`config.mk`:
```
export PLATFORM = ihp-sg13g2
export DESIGN_NAME = dev_timing_vga
export DESIGN_NICKNAME = d
export VERILOG_FILES = /design/src/rtl/dev_timing_vga.sv
export SDC_FILE = /design/constraint.sdc
export NUM_CORES = 1
export LEC_CHECK = 0
export BUFFER_PORTS_ARGS = -buffer_cell sg13g2_buf_2
export CELL_PAD_IN_SITES_DETAIL_PLACEMENT = 0
export CELL_PAD_IN_SITES_GLOBAL_PLACEMENT = 2
export CORE_ASPECT_RATIO = 2
export CORE_MARGIN = 24
export CORE_UTILIZATION = 35
export DETAILED_ROUTE_END_ITERATION = 8
export PLACE_DENSITY = 0.9
export SYNTH_ARGS = -nofsm -noshare
export SYNTH_HDL_FRONTEND = slang
export SYNTH_SLANG_ARGS = --single-unit
export TNS_END_PERCENT = 20
```
`constraint.sdc`:
```
create_clock -name sys_clk -period 2.5 [get_ports sys_clk]
set_clock_uncertainty 0.2 [all_clocks]
set_input_delay 0.25 -clock sys_clk [delete_from_list [all_inputs] [get_ports sys_clk]]
set_output_delay 0.25 -clock sys_clk [all_outputs]
set_load 0.005 [all_outputs]
```
`src/rtl/dev_timing_vga.sv`:
```
// VGA scan timing generator: pixel tick at sys_clk/2, frame-buffer address issue and a two-tick
// colour/sync pipeline. Optional VGA_TESTPAT_EN adds a test_mode input that replaces memory data with colour bars.
module dev_timing_vga #(
  parameter int H_ACTIVE = 640,
  parameter int H_FP     = 16,
  parameter int H_SYNC   = 96,
  parameter int H_BP     = 48,
  parameter int V_ACTIVE = 480,
  parameter int V_FP     = 10,
  parameter int V_SYNC   = 2,
  parameter int V_BP     = 33
) (
  input  logic        sys_clk,
  input  logic        rst,
  input  logic        en,
`ifdef VGA_TESTPAT_EN
  input  logic        test_mode,
`endif
  output logic [12:0] rd_adrs,
  input  logic [15:0] rd_data,
  output logic [9:0]  oVGA_R,
  output logic [9:0]  oVGA_G,
  output logic [9:0]  oVGA_B,
  output logic        oVGA_HS,
  output logic        oVGA_VS,
  output logic        oVGA_BLANK,
  output logic        oVGA_SYNC,
  output logic        oVGA_CLK,
  output logic        frame_start
);

  localparam int H_TOTAL = H_ACTIVE + H_FP + H_SYNC + H_BP;
  localparam int V_TOTAL = V_ACTIVE + V_FP + V_SYNC + V_BP;
  localparam int HB      = $clog2(H_TOTAL);
  localparam int VB      = $clog2(V_TOTAL);
  localparam int HVB     = (HB > VB) ? HB : VB;
  // At least 10 bits so the colour-bar index h_cnt[9:7] always exists.
  localparam int CW      = (HVB > 10) ? HVB : 10;

  localparam logic [CW-1:0] H_LAST   = CW'(H_TOTAL - 1);
  localparam logic [CW-1:0] V_LAST   = CW'(V_TOTAL - 1);
  localparam logic [CW-1:0] H_ACT    = CW'(H_ACTIVE);
  localparam logic [CW-1:0] V_ACT    = CW'(V_ACTIVE);
  localparam logic [CW-1:0] HS_START = CW'(H_ACTIVE + H_FP);
  localparam logic [CW-1:0] HS_END   = CW'(H_ACTIVE + H_FP + H_SYNC - 1);
  localparam logic [CW-1:0] VS_START = CW'(V_ACTIVE + V_FP);
  localparam logic [CW-1:0] VS_END   = CW'(V_ACTIVE + V_FP + V_SYNC - 1);
  localparam logic [CW-1:0] CNT_ONE  = CW'(1);
  localparam logic [12:0]   ADR_STRIDE = 13'(H_ACTIVE / 8);

  logic          r_pix_en;
  logic          r_vga_clk;
  logic [CW-1:0] r_h_cnt;
  logic [CW-1:0] r_v_cnt;
  logic [12:0]   r_adrs;
  logic          r_hs_p1;
  logic          r_vs_p1;
  logic          r_act_p1;
  logic [9:0]    r_red;
  logic [9:0]    r_grn;
  logic [9:0]    r_blu;
  logic          r_hs;
  logic          r_vs;
  logic          r_blank;
`ifdef VGA_TESTPAT_EN
  logic [2:0]    r_bar_p1;
`endif

  logic          w_hs_raw;
  logic          w_vs_raw;
  logic          w_act_raw;
  logic [12:0]   w_adrs;
  logic [9:0]    w_red;
  logic [9:0]    w_grn;
  logic [9:0]    w_blu;
  logic          w_unused_msb;

  assign w_hs_raw  = (r_h_cnt >= HS_START) && (r_h_cnt <= HS_END);
  assign w_vs_raw  = (r_v_cnt >= VS_START) && (r_v_cnt <= VS_END);
  assign w_act_raw = (r_h_cnt < H_ACT) && (r_v_cnt < V_ACT);
  // One frame-buffer word covers an 8x8 pixel block.
  assign w_adrs    = 13'(r_v_cnt >> 3) * ADR_STRIDE + 13'(r_h_cnt >> 3);
  assign w_unused_msb = rd_data[15];

  always_comb begin
    w_red = {rd_data[14:10], rd_data[14:10]};
    w_grn = {rd_data[9:5],   rd_data[9:5]};
    w_blu = {rd_data[4:0],   rd_data[4:0]};
`ifdef VGA_TESTPAT_EN
    if (test_mode) begin
      w_red = {10{r_bar_p1[2]}};
      w_grn = {10{r_bar_p1[1]}};
      w_blu = {10{r_bar_p1[0]}};
    end
`endif
  end

  // Stage 1 issues rd_adrs; rd_data settles one sys_clk later, and stage 2
  // samples it on the next pixel tick together with the delayed sync/blank.
  always_ff @(posedge sys_clk) begin
    if (rst || !en) begin
      r_pix_en  <= 1'b0;
      r_vga_clk <= 1'b1;
      r_h_cnt   <= '0;
      r_v_cnt   <= '0;
      r_adrs    <= '0;
      r_hs_p1   <= 1'b1;
      r_vs_p1   <= 1'b1;
      r_act_p1  <= 1'b0;
      r_red     <= '0;
      r_grn     <= '0;
      r_blu     <= '0;
      r_hs      <= 1'b1;
      r_vs      <= 1'b1;
      r_blank   <= 1'b0;
`ifdef VGA_TESTPAT_EN
      r_bar_p1  <= '0;
`endif
    end else begin
      r_pix_en  <= ~r_pix_en;
      r_vga_clk <= ~r_pix_en;
      if (r_pix_en) begin
        if (r_h_cnt == H_LAST) begin
          r_h_cnt <= '0;
          r_v_cnt <= (r_v_cnt == V_LAST) ? '0 : r_v_cnt + CNT_ONE;
        end else begin
          r_h_cnt <= r_h_cnt + CNT_ONE;
        end
        if (w_act_raw) r_adrs <= w_adrs;
        r_hs_p1  <= ~w_hs_raw;
        r_vs_p1  <= ~w_vs_raw;
        r_act_p1 <= w_act_raw;
`ifdef VGA_TESTPAT_EN
        r_bar_p1 <= r_h_cnt[9:7];
`endif
        r_red   <= r_act_p1 ? w_red : '0;
        r_grn   <= r_act_p1 ? w_grn : '0;
        r_blu   <= r_act_p1 ? w_blu : '0;
        r_hs    <= r_hs_p1;
        r_vs    <= r_vs_p1;
        r_blank <= r_act_p1;
      end
    end
  end

  assign rd_adrs     = r_adrs;
  assign oVGA_R      = r_red;
  assign oVGA_G      = r_grn;
  assign oVGA_B      = r_blu;
  assign oVGA_HS     = r_hs;
  assign oVGA_VS     = r_vs;
  assign oVGA_BLANK  = r_blank;
  assign oVGA_SYNC   = 1'b0;
  assign oVGA_CLK    = r_vga_clk;
  assign frame_start = r_pix_en && (r_h_cnt == '0) && (r_v_cnt == '0);

endmodule

```
---- Yosys cells after proc, flatten, opt, wreduce, memory -nomap -nowiden ----
Index checks and enable logic that the tools add are counted.
cells by class
  equal/unequal tests ..................... 2
  order comparisons ....................... 6
  multipliers ............................. 1
  bitwise logic cells ..................... 3
  multiplexer cells ....................... 5
  $add $sub $neg .......................... 3
  reductions and logical operators ........ 11
operators by type and width
  kind                                                         count
  2-to-1 mux 10 bit                                            5
  adder 10 x 1 -> 10 bit, second input constant                2
  == test 10 bit, second input constant                        2
  zero test 10 bit                                             2
  adder 13 x 7 -> 13 bit                                       1
  >= comparator 10 bit, second input constant                  1
  >= comparator 10 x 9 -> 1 bit, second input constant         1
  <= comparator 10 bit, second input constant                  1
  <= comparator 10 x 9 -> 1 bit, second input constant         1
  less-than comparator 10 bit, second input constant           1
  less-than comparator 10 x 9 -> 1 bit, second input constant  1
  multiplier 7 x 3 -> 9 bit, second input constant             1
  logical AND 1 bit                                            5
  AND reduction 2 bit                                          2
  inverter 1 bit                                               3
  zero test 1 bit                                              1
  logical OR 1 bit                                             1
word-level totals
  logic and storage cells ................. 45
  input bits .............................. 19
  output and inout bits ................... 49
  register bits ........................... 71

---- Depth between registers and ports, before layout ----
Gate-level depths: netlist of run 1.
  depth in word-level cells ............... 3
  mapped depth ............................ 8

---- Worst setup path before layout of run 1 ----
No wires, ideal clock.
  kind .................................... reg-to-reg
  start ................................... reg r_h_cnt[0]
  end ..................................... reg r_v_cnt[7]
  data arrival time ....................... 1213 ps
  required time ........................... 2174 ps
  setup time .............................. 126 ps
  stages on the path, launching flop included .. 7
  slack ................................... 960 ps
  buffers on the path ..................... 0
  cell sequence ........................... dfrbpq_1 and4_2 nand3_1 nor3_2 nand3_1 or3_1 a21oi_1
between the ends
  word-level cells in the longest chain between the ends .. 2
ends and longest elaborated chain
  item                                  RTL line  source
  from (decl)                           53        logic [CW-1:0] r_h_cnt;
  from (signal assigned)                127       r_h_cnt <= r_h_cnt + CNT_ONE;
  == test 10 bit                        123       if (r_h_cnt == H_LAST) begin
  AND reduction 2 bit (no source line)  --
  to (signal assigned)                  125       r_v_cnt <= (r_v_cnt == V_LAST) ? '0 : r_v_cnt + CNT_ONE;
  to (decl)                             54        logic [CW-1:0] r_v_cnt;
No other way between the ends.
A chain may end at the register's enable or synchronous reset.

---- Worst setup path in the final report of run 1 ----
Ends and elaborated chain as after synthesis.

==> results by group, run 1 <==
Outcome
  • Status: completed

Floorplan
  • I/O pin cnt: 68
  • Area of the core: 0.0154 mm²
  • Chip height: 226 µm
  • Tap cells: 0
  • Row count: 46
  • Die X: 137 µm
  • Die area: 0.0309 mm²
  • Starting density of the core: 35.9%

Detailed routing
  • Via Count: 2,580
  • Via density: 5.48
  • Initial DRC count: 128
  • Residual DRC count: 0
  • Avg WL per Cell: 24.1 µm
  • Post-route ant nets: 0
  • Initial DRT Pass Iterations: 4
  • WL final: 11,400 µm

GRT
  • Largest net degree at the start of global routing: 9
  • Initial antenna violation count: 0
  • Grt ovf: 0
  • First-pass GRT wire length: 17,800 µm
  • Vias in the first global route: 2,624
  • Gr usage total: 5.19%

Synth
  • Fraction of the yosys area taken by sequential cells: 49.5%
  • Synth warn: 1
  • Post-synth cell types: 31
  • Post-Syn Area: 0.00554 mm²
  • Post-synthesis register bit count: 56
  • Avg Cell Area, Syn: 15.7 µm²
  • Top_reg_cell synth: dfrbpq_1
  • Post-Synthesis Cells: 354

Layout
  • Ant diodes: 0
  • Multi-input gate area: 0.00234 mm²
  • FILL cells: 983
  • Net count, final: 492
  • Share of cells above drive strength 1: 16.1%
  • Seq. cell area: 0.00274 mm²
  • Final Non-Filler Cells: 471
  • Most common cell after layout, fill and taps aside: buf_2
  • Most frequent cells in the layout: buf_2 (65), dfrbpq_1 (56), tiehi (56)
  • Area grow syn2layout: 19.5%
  • Final instance area: 0.00662 mm²

Clock network
  • Root Driver: buf_8
  • Postcts setup bufs: 0
  • Total CTS buffers: 9
  • Worst-case clock buffer depth: 2
  • CTS tree: built
  • Htree depth: 3
  • # resized after CTS: 0
  • # clock sinks: 56
  • Worst-path clk slew: 30 ps
  • Hold Buf Count CTS: 0
  • Clock Latency Late Sink: 180 ps

Placement
  • DP HPWL: 9340 µm
  • DP Area: 0.00641 mm²
  • I/O Buffers: 65
  • RD Place Congestion: 0.521
  • Post-Place Cells: 462

Setup path
  • Critical path peak fanout: 6
  • R2R Setup Slk: 640 ps
  • Reg2reg end: r_v_cnt[7]$_SDFFE_PP0P_
  • Top cell by count, worst path: nand3_1
  • FF-to-FF Start: r_h_cnt[0]$_SDFFE_PP0P_
  • Buf+Inv Stages, Crit Path: 0
  • R2R cell count: 6
  • Max incr delay on CP: 320 ps
  • Startpoint types: flip-flop
  • CP required: 2350 ps
  • Kind of critical path: flip-flop to flip-flop
  • Top delay family on crit path: simple AND/OR/NAND/NOR gates
  • Crit-path cells: and4_2, nand3_1, nor3_2, nand3_1, or3_1, a21oi_1
  • Slowest stage cell on the critical path: nand3_1
  • WP data arrival: 1710 ps
  • Crit end category: flip-flop

Worst hold path
  • Hold Startpoint: rd_data[8]
  • Hold Crit Depth: 3
  • Min-Delay Path Class: primary input to flip-flop
  • Hold Path End: oVGA_G[8]$_SDFFE_PP0P_

STA
  • Slew headroom: 85.2%
  • RSZ-0062 raised after global routing: false
  • Period utilisation layout: 74.4%
  • Worst Max-Slew Pin Slew: 371 ps
  • Pins over their fanout limit: 0
  • Endpoints failing hold: 0
  • Fmax: 538 MHz
  • Setup Viol. Count Final: 0
  • Count of pins over their slew limit: 0
  • Final min period: 1860 ps
  • Setup TNS: 0 ps

Pwr
  • Peak supply drop: 3.12 mV
  • PwrDens: 263 mW/mm²
  • Pwr Total: 1740 µW
  • Leak Pwr: 0.573 µW

Run
  • Max-cap violations: 0
==> worst reg2reg max path, delay by kind of cell, from the launching register on <==
kind               cells  stage delay (ps)
and+or+nand+nor        5             1220
DFF                    1              240
AOI/OAI and AO/OA      1               70
==> synth_stat cells, drive strengths merged (2+ instances only) <==
master | count | area [µm²]
or3 | 2 | 25.4
a21oi | 16 | 145
nand3b | 2 | 25.4
inv | 24 | 131
nor2b | 2 | 18.1
buf | 39 | 318
xor2 | 17 | 247
a221oi | 2 | 29.0
or2 | 3 | 27.2
and2 | 3 | 27.2
and3 | 6 | 76.2
a22oi | 16 | 174
nand3 | 19 | 172
o21ai | 15 | 136
xnor2 | 17 | 247
nand2 | 46 | 334
a21o | 5 | 63.5
nand2b | 7 | 63.5
nand4 | 10 | 109
nor4 | 5 | 54.4
and4 | 5 | 74.4
dfrbpq | 56 | 2740
nor3 | 8 | 79.8
nor2 | 26 | 189
==> where the power goes <==
| part | internal (µW) | switching [µW] | total (µW) |
|---|---|---|---|
| sequential | 1210 | 2.12 | 1210 |
| clock | 265 | 211 | 477 |
| combinational | 17.9 | 35.1 | 53.0 |
| total | 1490 | 248 | 1740 |
==> sequential cells by signal, indices dropped and copies added (netlist names) <==
register / flops
oVGA_R: 5
oVGA_CLK: 1
r_pix_en: 1
r_hs_p1: 1
r_h_cnt: 10
r_v_cnt: 10
oVGA_BLANK: 1
rd_adrs: 13
oVGA_HS: 1
oVGA_VS: 1
oVGA_G: 5
r_vs_p1: 1
r_act_p1: 1
oVGA_B: 5
==> layer usage <==
layer / routed length [µm] / track usage [%] / share of wire, %
Metal4: 307 / 0.0730 / 2.7
Metal5: 0 / 0 / 0
Metal3: 4310 / 6.95 / 38
Metal2: 6730 / 14.7 / 59
==> through the flow <==
step                      setup WS, ps  hold WS [ps]  utilization, %
after CTS                          623          39.4            42.9
after detailed placement           636          91.8            41.5
after floorplan                    960          76.8               -
after global routing               496          38.8            42.9
final                              640          60.2            42.9
after global placement             689          87.2            41.5
==> how the worst max path moves through the flow <==
stage,start,to,slack [ps],cells after the start
2_1_floorplan,r_h_cnt[0]$_SDFFE_PP0P_,r_v_cnt[7]$_SDFFE_PP0P_,960,6
3_3_place_gp,r_h_cnt[0]$_SDFFE_PP0P_,r_v_cnt[7]$_SDFFE_PP0P_,690,6
3_5_place_dp,r_h_cnt[0]$_SDFFE_PP0P_,r_v_cnt[7]$_SDFFE_PP0P_,640,6
4_1_cts,r_h_cnt[0]$_SDFFE_PP0P_,r_v_cnt[7]$_SDFFE_PP0P_,620,6
5_1_grt,r_h_cnt[0]$_SDFFE_PP0P_,r_v_cnt[7]$_SDFFE_PP0P_,500,6
6_report,r_h_cnt[0]$_SDFFE_PP0P_,r_v_cnt[7]$_SDFFE_PP0P_,640,6
==> final cells by class <==
class | instances | area share, %
Sequential cell | 56 | 41.4
Timing Repair Buffer | 92 | 11.9
Clock buffer | 9 | 3.21
Inverter | 24 | 1.97
Tie cell | 57 | 6.25
Multi-Input combinational cell | 233 | 35.3
==> kinds of logic after synthesis <==
kind of cell,synth area share [%]
simple gates,23.0
buf+inv,8.09
flops,49.5
compound gates,9.88
xor+xnor,8.91
other cells,0.262
mux,0.327
Power figures use the tool's default switching activity.
==> run 2, diff against run 1 <==
CORE_UTILIZATION = 32   (was 35)
PLACE_DENSITY = 0.87   (was 0.9)
clock period = 1.5 ns   (was 2.5 ns; I/O delays follow)
==> results by group, run 2 (same netlist as run 1, synthesis figures left out) <==
Outcome
  • Status: completed

Detailed routing
  • Via density: 5.15
  • Metal2 Wirelength: 7650 µm
  • Via Count: 2,816
  • Initial DRT Pass Iterations: 4
  • Avg WL per Cell: 23.0 µm
  • Wire length on Metal4: 267 µm
  • WL final: 12,600 µm
  • Initial DRC count: 130
  • Routed wire length on Metal3: 4650 µm
  • Post-route ant nets: 0
  • Residual DRC count: 0

Run
  • Max-cap violations: 0

Pwr
  • Cell Int Power: 2560 µW
  • Comb power frac: 4.0%
  • Leak Pwr: 0.619 µW
  • Peak supply drop: 3.53 mV
  • Switching share of power: 14.7%
  • Pwr Total: 3010 µW
  • Flop pwr share: 67.1%
  • P_sw: 442 µW
  • Clk pwr share: 29.0%
  • PwrDens: 404 mW/mm²

STA
  • Period utilisation layout: 98.8%
  • Slew headroom: 89.8%
  • Endpoints failing hold: 0
  • Worst Max-Slew Pin Slew: 255 ps
  • RSZ-0062 raised after global routing: true
  • Fmax: 675 MHz
  • Setup TNS: 0 ps
  • Final min period: 1480 ps
  • Setup Viol. Count Final: 0
  • Pins over their fanout limit: 0
  • Count of pins over their slew limit: 0

Layout
  • Number of flip-flops in the largest register: 13
  • Most frequent cells in the layout: buf_2 (80), buf_1 (67), tiehi (56)
  • Share of cells above drive strength 1: 19.7%
  • Final Non-Filler Cells: 547
  • Net count, final: 561
  • Final instance area: 0.00744 mm²
  • Area grow syn2layout: 34.3%
  • Final core utilization: 44.3%
  • Most common cell after layout, fill and taps aside: buf_2
  • Ant diodes: 0

Floorplan
  • Row count: 48
  • Starting density of the core: 33.0%
  • I/O pin cnt: 68
  • Tap cells: 0
  • Die area: 0.0330 mm²
  • Die X: 141 µm
  • Area of the core: 0.0168 mm²
  • Chip height: 234 µm

Setup path
  • Startpoint types: flip-flop
  • Reg2reg end: r_v_cnt[7]$_SDFFE_PP0P_
  • Crit end category: flip-flop
  • FF-to-FF Start: r_h_cnt[2]$_SDFFE_PP0P_
  • CP required: 1360 ps
  • R2R Setup Slk: 20 ps
  • R2R cell count: 8
  • Kind of critical path: flip-flop to flip-flop
  • WP data arrival: 1340 ps
  • Critical path peak fanout: 3

GRT
  • Grt ovf: 0
  • Initial antenna violation count: 0
  • Vias in the first global route: 2,795
  • First-pass GRT wire length: 19,300 µm
  • Gr usage total: 5.37%
  • Largest net degree at the start of global routing: 9

Clock network
  • Worst-case clock buffer depth: 2
  • Clock Latency Late Sink: 180 ps
  • Worst-path clk slew: 30 ps
  • CTS tree: built
  • # clock sinks: 56
  • Htree depth: 3
  • Root Driver: buf_8
  • Total CTS buffers: 9

Worst hold path
  • Hold Path End: r_pix_en$_SDFF_PP0_
  • Hold Crit Depth: 3
  • Hold Startpoint: en
  • Min-Delay Path Class: primary input to flip-flop

Placement
  • DP HPWL: 10,200 µm
  • RD Place Congestion: 0.553
  • I/O Buffers: 65
  • Post-Place Cells: 510
  • DP Area: 0.00680 mm²
[run 2: changes by cell type in the layout (fill, tap and decap cells not counted), moves of 2 or more]
cell	change
buf_2	+15
buf_4	+2
dfrbpq_1	-7
buf_8	+4
buf_1	+40
dlygate4sd3_1	+15
dfrbpq_2	+7
[run 2: worst max path at each step]
stage | from | to | depth (start not counted)
5_1_grt | r_h_cnt[2]$_SDFFE_PP0P_ | r_v_cnt[7]$_SDFFE_PP0P_ | 8
3_5_place_dp | r_h_cnt[2]$_SDFFE_PP0P_ | r_v_cnt[9]$_SDFFE_PP0P_ | 7
3_3_place_gp | r_h_cnt[2]$_SDFFE_PP0P_ | r_v_cnt[9]$_SDFFE_PP0P_ | 7
2_1_floorplan | r_h_cnt[1]$_SDFFE_PP0P_ | r_v_cnt[7]$_SDFFE_PP0P_ | 6
4_1_cts | r_v_cnt[7]$_SDFFE_PP0P_ | rd_adrs[11]$_SDFFE_PP0P_ | 6
6_report | r_h_cnt[2]$_SDFFE_PP0P_ | r_v_cnt[7]$_SDFFE_PP0P_ | 8
[run 2: what timing repair did]
item,4_1_cts,5_1_grt
hold buffers,15,0
resized for setup,6,13
hold endpoints to repair,15,0
setup endpoints to repair,12,20
setup buffers,4,4
pin swaps,7,10
[run 2: stage by stage]
stage	setup WS, ps	hold WS [ps]
2_1_floorplan	-8.97	74.8
3_3_place_gp	-66.1	87.1
3_5_place_dp	-70.8	92.9
4_1_cts	-7.66	44.4
5_1_grt	-86.9	54.4
6_report	18.6	51.8
[run 2: power by group through the flow]
stage / registers, µW / logic, µW / clock network (µW)
after floorplan: 2040 / 49.9 / 0
after global placement: 2040 / 91.4 / 0
after detailed placement: 2040 / 92.6 / 0
after CTS: 2020 / 117 / 901
after global routing: 2010 / 133 / 961
final: 2020 / 119 / 870
[run 2: final cells by class]
| class | count | area, µm² |
|---|---|---|
| tie cells | 57 | 414 |
| clock buffers | 16 | 263 |
| inverters | 24 | 131 |
| multi-input cells | 233 | 2350 |
| flip-flops and latches | 56 | 2760 |
| fillers | 1040 | 9360 |
| repair buffers | 161 | 1530 |
[run 2: metal layers]
metal   part of all wire (%)  global-route usage, %  vias to the layer above
Metal2                    61                   15.5                     1234
Metal1                     -                      -                     1540
Metal3                    37                   6.91                       42
Metal4                   2.1                 0.0698                        0
Metal5                     0                      0                        -
[run 2: worst max-delay path, stage by stage (launching register included)]
cell,delay (ps)
dfrbpq_2,190
and4_2,200
nand3_1,150
nor3_2,120
nand3_1,130
buf_2,130
buf_8,80
o21ai_1,90
a21oi_1,70
==> run 3, diff against run 2 <==
ABC_AREA = 1   (was unset)
CORE_MARGIN = unset   (was 24)
CORE_UTILIZATION = 31   (was 32)
PLACE_DENSITY = unset   (was 0.87)
PLACE_DENSITY_LB_ADDON = 0.1   (was unset)
==> results by group, run 3 <==
STA
  • Slew headroom: 90.0%
  • Final min period: 1500 ps
  • Worst Max-Slew Pin Slew: 250 ps
  • Fmax: 668 MHz
  • Period utilisation layout: 99.8%
  • RSZ-0062 raised after global routing: true
  • Pins over their fanout limit: 0
  • Setup Viol. Count Final: 0
  • Endpoints failing hold: 0
  • Count of pins over their slew limit: 0

GRT
  • First-pass GRT wire length: 18,700 µm
  • Vias in the first global route: 2,827
  • Largest net degree at the start of global routing: 9
  • Initial antenna violation count: 0
  • Gr usage total: 6.12%
  • Grt ovf: 0

Synth
  • Synth warn: 1
  • Largest cells by area after synthesis: dfrbpq_1 (51%), nand2_1 (8.4%), nor2_1 (5.9%)
  • Post-synthesis register bit count: 56
  • Cell with the most instances after synthesis: nand2_1
  • Post-synth cell types: 27
  • Post-Synthesis Cells: 378
  • Avg Cell Area, Syn: 14.3 µm²
  • Most common library cells after synthesis: nand2_1 (63), dfrbpq_1 (56), inv_1 (53)
  • Top_reg_cell synth: dfrbpq_1
  • Leading area contributor after synthesis: dfrbpq_1
  • Post-Syn Area: 0.00542 mm²
  • Top-area cell type share of the netlist area: 50.6%
  • Fraction of the yosys area taken by sequential cells: 50.6%

Floorplan
  • Chip height: 222 µm
  • Tap cells: 0
  • Row count: 49
  • I/O pin cnt: 68
  • Die area: 0.0285 mm²
  • Area of the core: 0.0172 mm²
  • Die X: 129 µm
  • Starting density of the core: 31.4%

Setup path
  • Crit end category: flip-flop
  • Top cell by count, worst path: nand2_2
  • WP data arrival: 1350 ps
  • Slowest stage cell on the critical path: dfrbpq_2
  • Critical path peak fanout: 3
  • R2R cell count: 12
  • Reg2reg end: r_v_cnt[6]$_SDFFE_PP0P_
  • R2R Setup Slk: 2 ps
  • Kind of critical path: flip-flop to flip-flop
  • Max incr delay on CP: 190 ps
  • FF-to-FF Start: r_h_cnt[1]$_SDFFE_PP0P_
  • Startpoint types: flip-flop
  • CP required: 1360 ps
  • Crit-path cells: nand2_2, inv_2, nand2_2, nor2_2, nand2_2, nor3_2, nand2b_2, nor3_2, nand2_2, nor2_1, nor2_1, nor3_2

Pwr
  • P_sw: 443 µW
  • PwrDens: 404 mW/mm²
  • Pwr Total: 2960 µW
  • Flop pwr share: 68.3%
  • Switching share of power: 15.0%
  • Peak supply drop: 3.90 mV
  • Cell Int Power: 2520 µW
  • Clk pwr share: 27.4%
  • Comb power frac: 4.3%
  • Leak Pwr: 0.648 µW

Detailed routing
  • Via density: 4.89
  • Initial DRC count: 114
  • Avg WL per Cell: 21.5 µm
  • Initial DRT Pass Iterations: 4
  • Via Count: 2,796
  • Post-route ant nets: 0
  • Residual DRC count: 0
  • WL final: 12,300 µm

Worst hold path
  • Hold Startpoint: r_vs_p1$_SDFFE_PP1P_
  • Hold Path End: oVGA_VS$_SDFFE_PP1P_
  • Hold Crit Depth: 2
  • Min-Delay Path Class: flip-flop to flip-flop

Placement
  • DP HPWL: 10,100 µm
  • I/O Buffers: 65
  • RD Place Congestion: 0.530
  • Post-Place Cells: 542

Layout
  • Share of cells above drive strength 1: 21.7%
  • Ant diodes: 0
  • Number of flip-flops in the largest register: 13
  • Net count, final: 593
  • Most frequent cells in the layout: buf_2 (71), buf_1 (67), tiehi (56)
  • Final Non-Filler Cells: 572
  • FILL cells: 1,106
  • Most common cell after layout, fill and taps aside: buf_2
  • Area grow syn2layout: 35.3%

Clock network
  • Worst-case clock buffer depth: 2
  • Root Driver: buf_8
  • Worst-path clk slew: 30 ps
  • # clock sinks: 56
  • CTS tree: built
  • Htree depth: 3
  • Total CTS buffers: 9
  • Clock Latency Late Sink: 180 ps

Outcome
  • Status: completed

Run
  • Max-cap violations: 0
[run 3: cell types whose count changed after synthesis, moves of 13 or more]
cell	change
nand2_1	+17
nor2_1	+18
inv_1	+29
xor2_1	-13
o21ai_1	+17
[run 3: critical path, delay by kind of cell (launching register included)]
kind / cells / cell delay (ps)
AND/OR/NAND/NOR: 11 / 960
buffers and inverters: 1 / 40
flip-flops: 1 / 190
[run 3: cell type report]
class                   instances  area (µm²)  area share, %
clock buffers                   9         212           2.89
inverters                      54         296           4.03
repair buffers                154        1390           18.9
multi-input cells             242        2270           30.9
flip-flops and latches         56        2760           37.6
tie cells                      57         414           5.64
[run 3: cell families (layout without fill, tap and decap cells)]
group | after synthesis | count (layout) | share of synthesized area, %
AO/OA/AOI/OAI | 58 | 58 | 9.84
XOR/XNOR | 16 | 16 | 4.28
buffers and inverters | 78 | 217 | 9.27
flip-flops | 56 | 56 | 50.6
other | 2 | 57 | 0.268
AND/OR/NAND/NOR | 168 | 168 | 25.7
[run 3: stage by stage]
stage	util [%]	setup TNS, ps	cell area [µm²]	hold WS [ps]	setup WS, ps
2_1_floorplan	-	0	5820	60.5	37.3
3_3_place_gp	38.9	-84.4	6710	81.5	-33.9
3_5_place_dp	38.9	-122	6710	85.8	-42.9
4_1_cts	41.6	-14.2	7180	94.6	-9.65
5_1_grt	42.5	-566	7340	115	-120
6_report	42.5	0	7340	93.4	2.33
[run 3: worst max path at each step]
stage	from	endpoint	slack [ps]	cells past startpoint
3_5_place_dp	r_v_cnt[4]$_SDFFE_PP0P_	rd_adrs[11]$_SDFFE_PP0P_	-40	12
6_report	r_h_cnt[1]$_SDFFE_PP0P_	r_v_cnt[6]$_SDFFE_PP0P_	2	12
2_1_floorplan	r_v_cnt[3]$_SDFFE_PP0P_	rd_adrs[12]$_SDFFE_PP0P_	40	10
4_1_cts	r_h_cnt[1]$_SDFFE_PP0P_	r_v_cnt[7]$_SDFFE_PP0P_	-10	13
5_1_grt	r_v_cnt[5]$_SDFFE_PP0P_	rd_adrs[12]$_SDFFE_PP0P_	-120	12
3_3_place_gp	r_v_cnt[4]$_SDFFE_PP0P_	rd_adrs[11]$_SDFFE_PP0P_	-30	12
[run 3: power by group through the flow]
stage | Sequential [µW] | Clock (µW) | Combinational (µW)
final | 2020 | 811 | 129
after global routing | 2020 | 883 | 145
after CTS | 2020 | 834 | 127
after detailed placement | 2040 | 0 | 103
after global placement | 2040 | 0 | 103
after floorplan | 2040 | 0 | 52.6
[run 3: repair_timing]
| action | CTS | global route |
|---|---|---|
| setup endpoints to repair | 8 | 23 |
| setup buffers | 0 | 6 |
| hold buffers | 15 | 0 |
| gates resized for setup | 6 | 27 |
| endpoints found under the hold margin | 15 | 0 |
| pin swaps | 0 | 10 |
[run 3: metal layers]
layer   wire length [µm]  share of wire [%]  track usage [%]  up-vias
Metal3              4500                 36             8.01       38
Metal5                 0                  0                0        -
Metal1                 -                  -                -     1568
Metal4               409                3.3            0.936        0
Metal2              7420                 60             16.5     1190
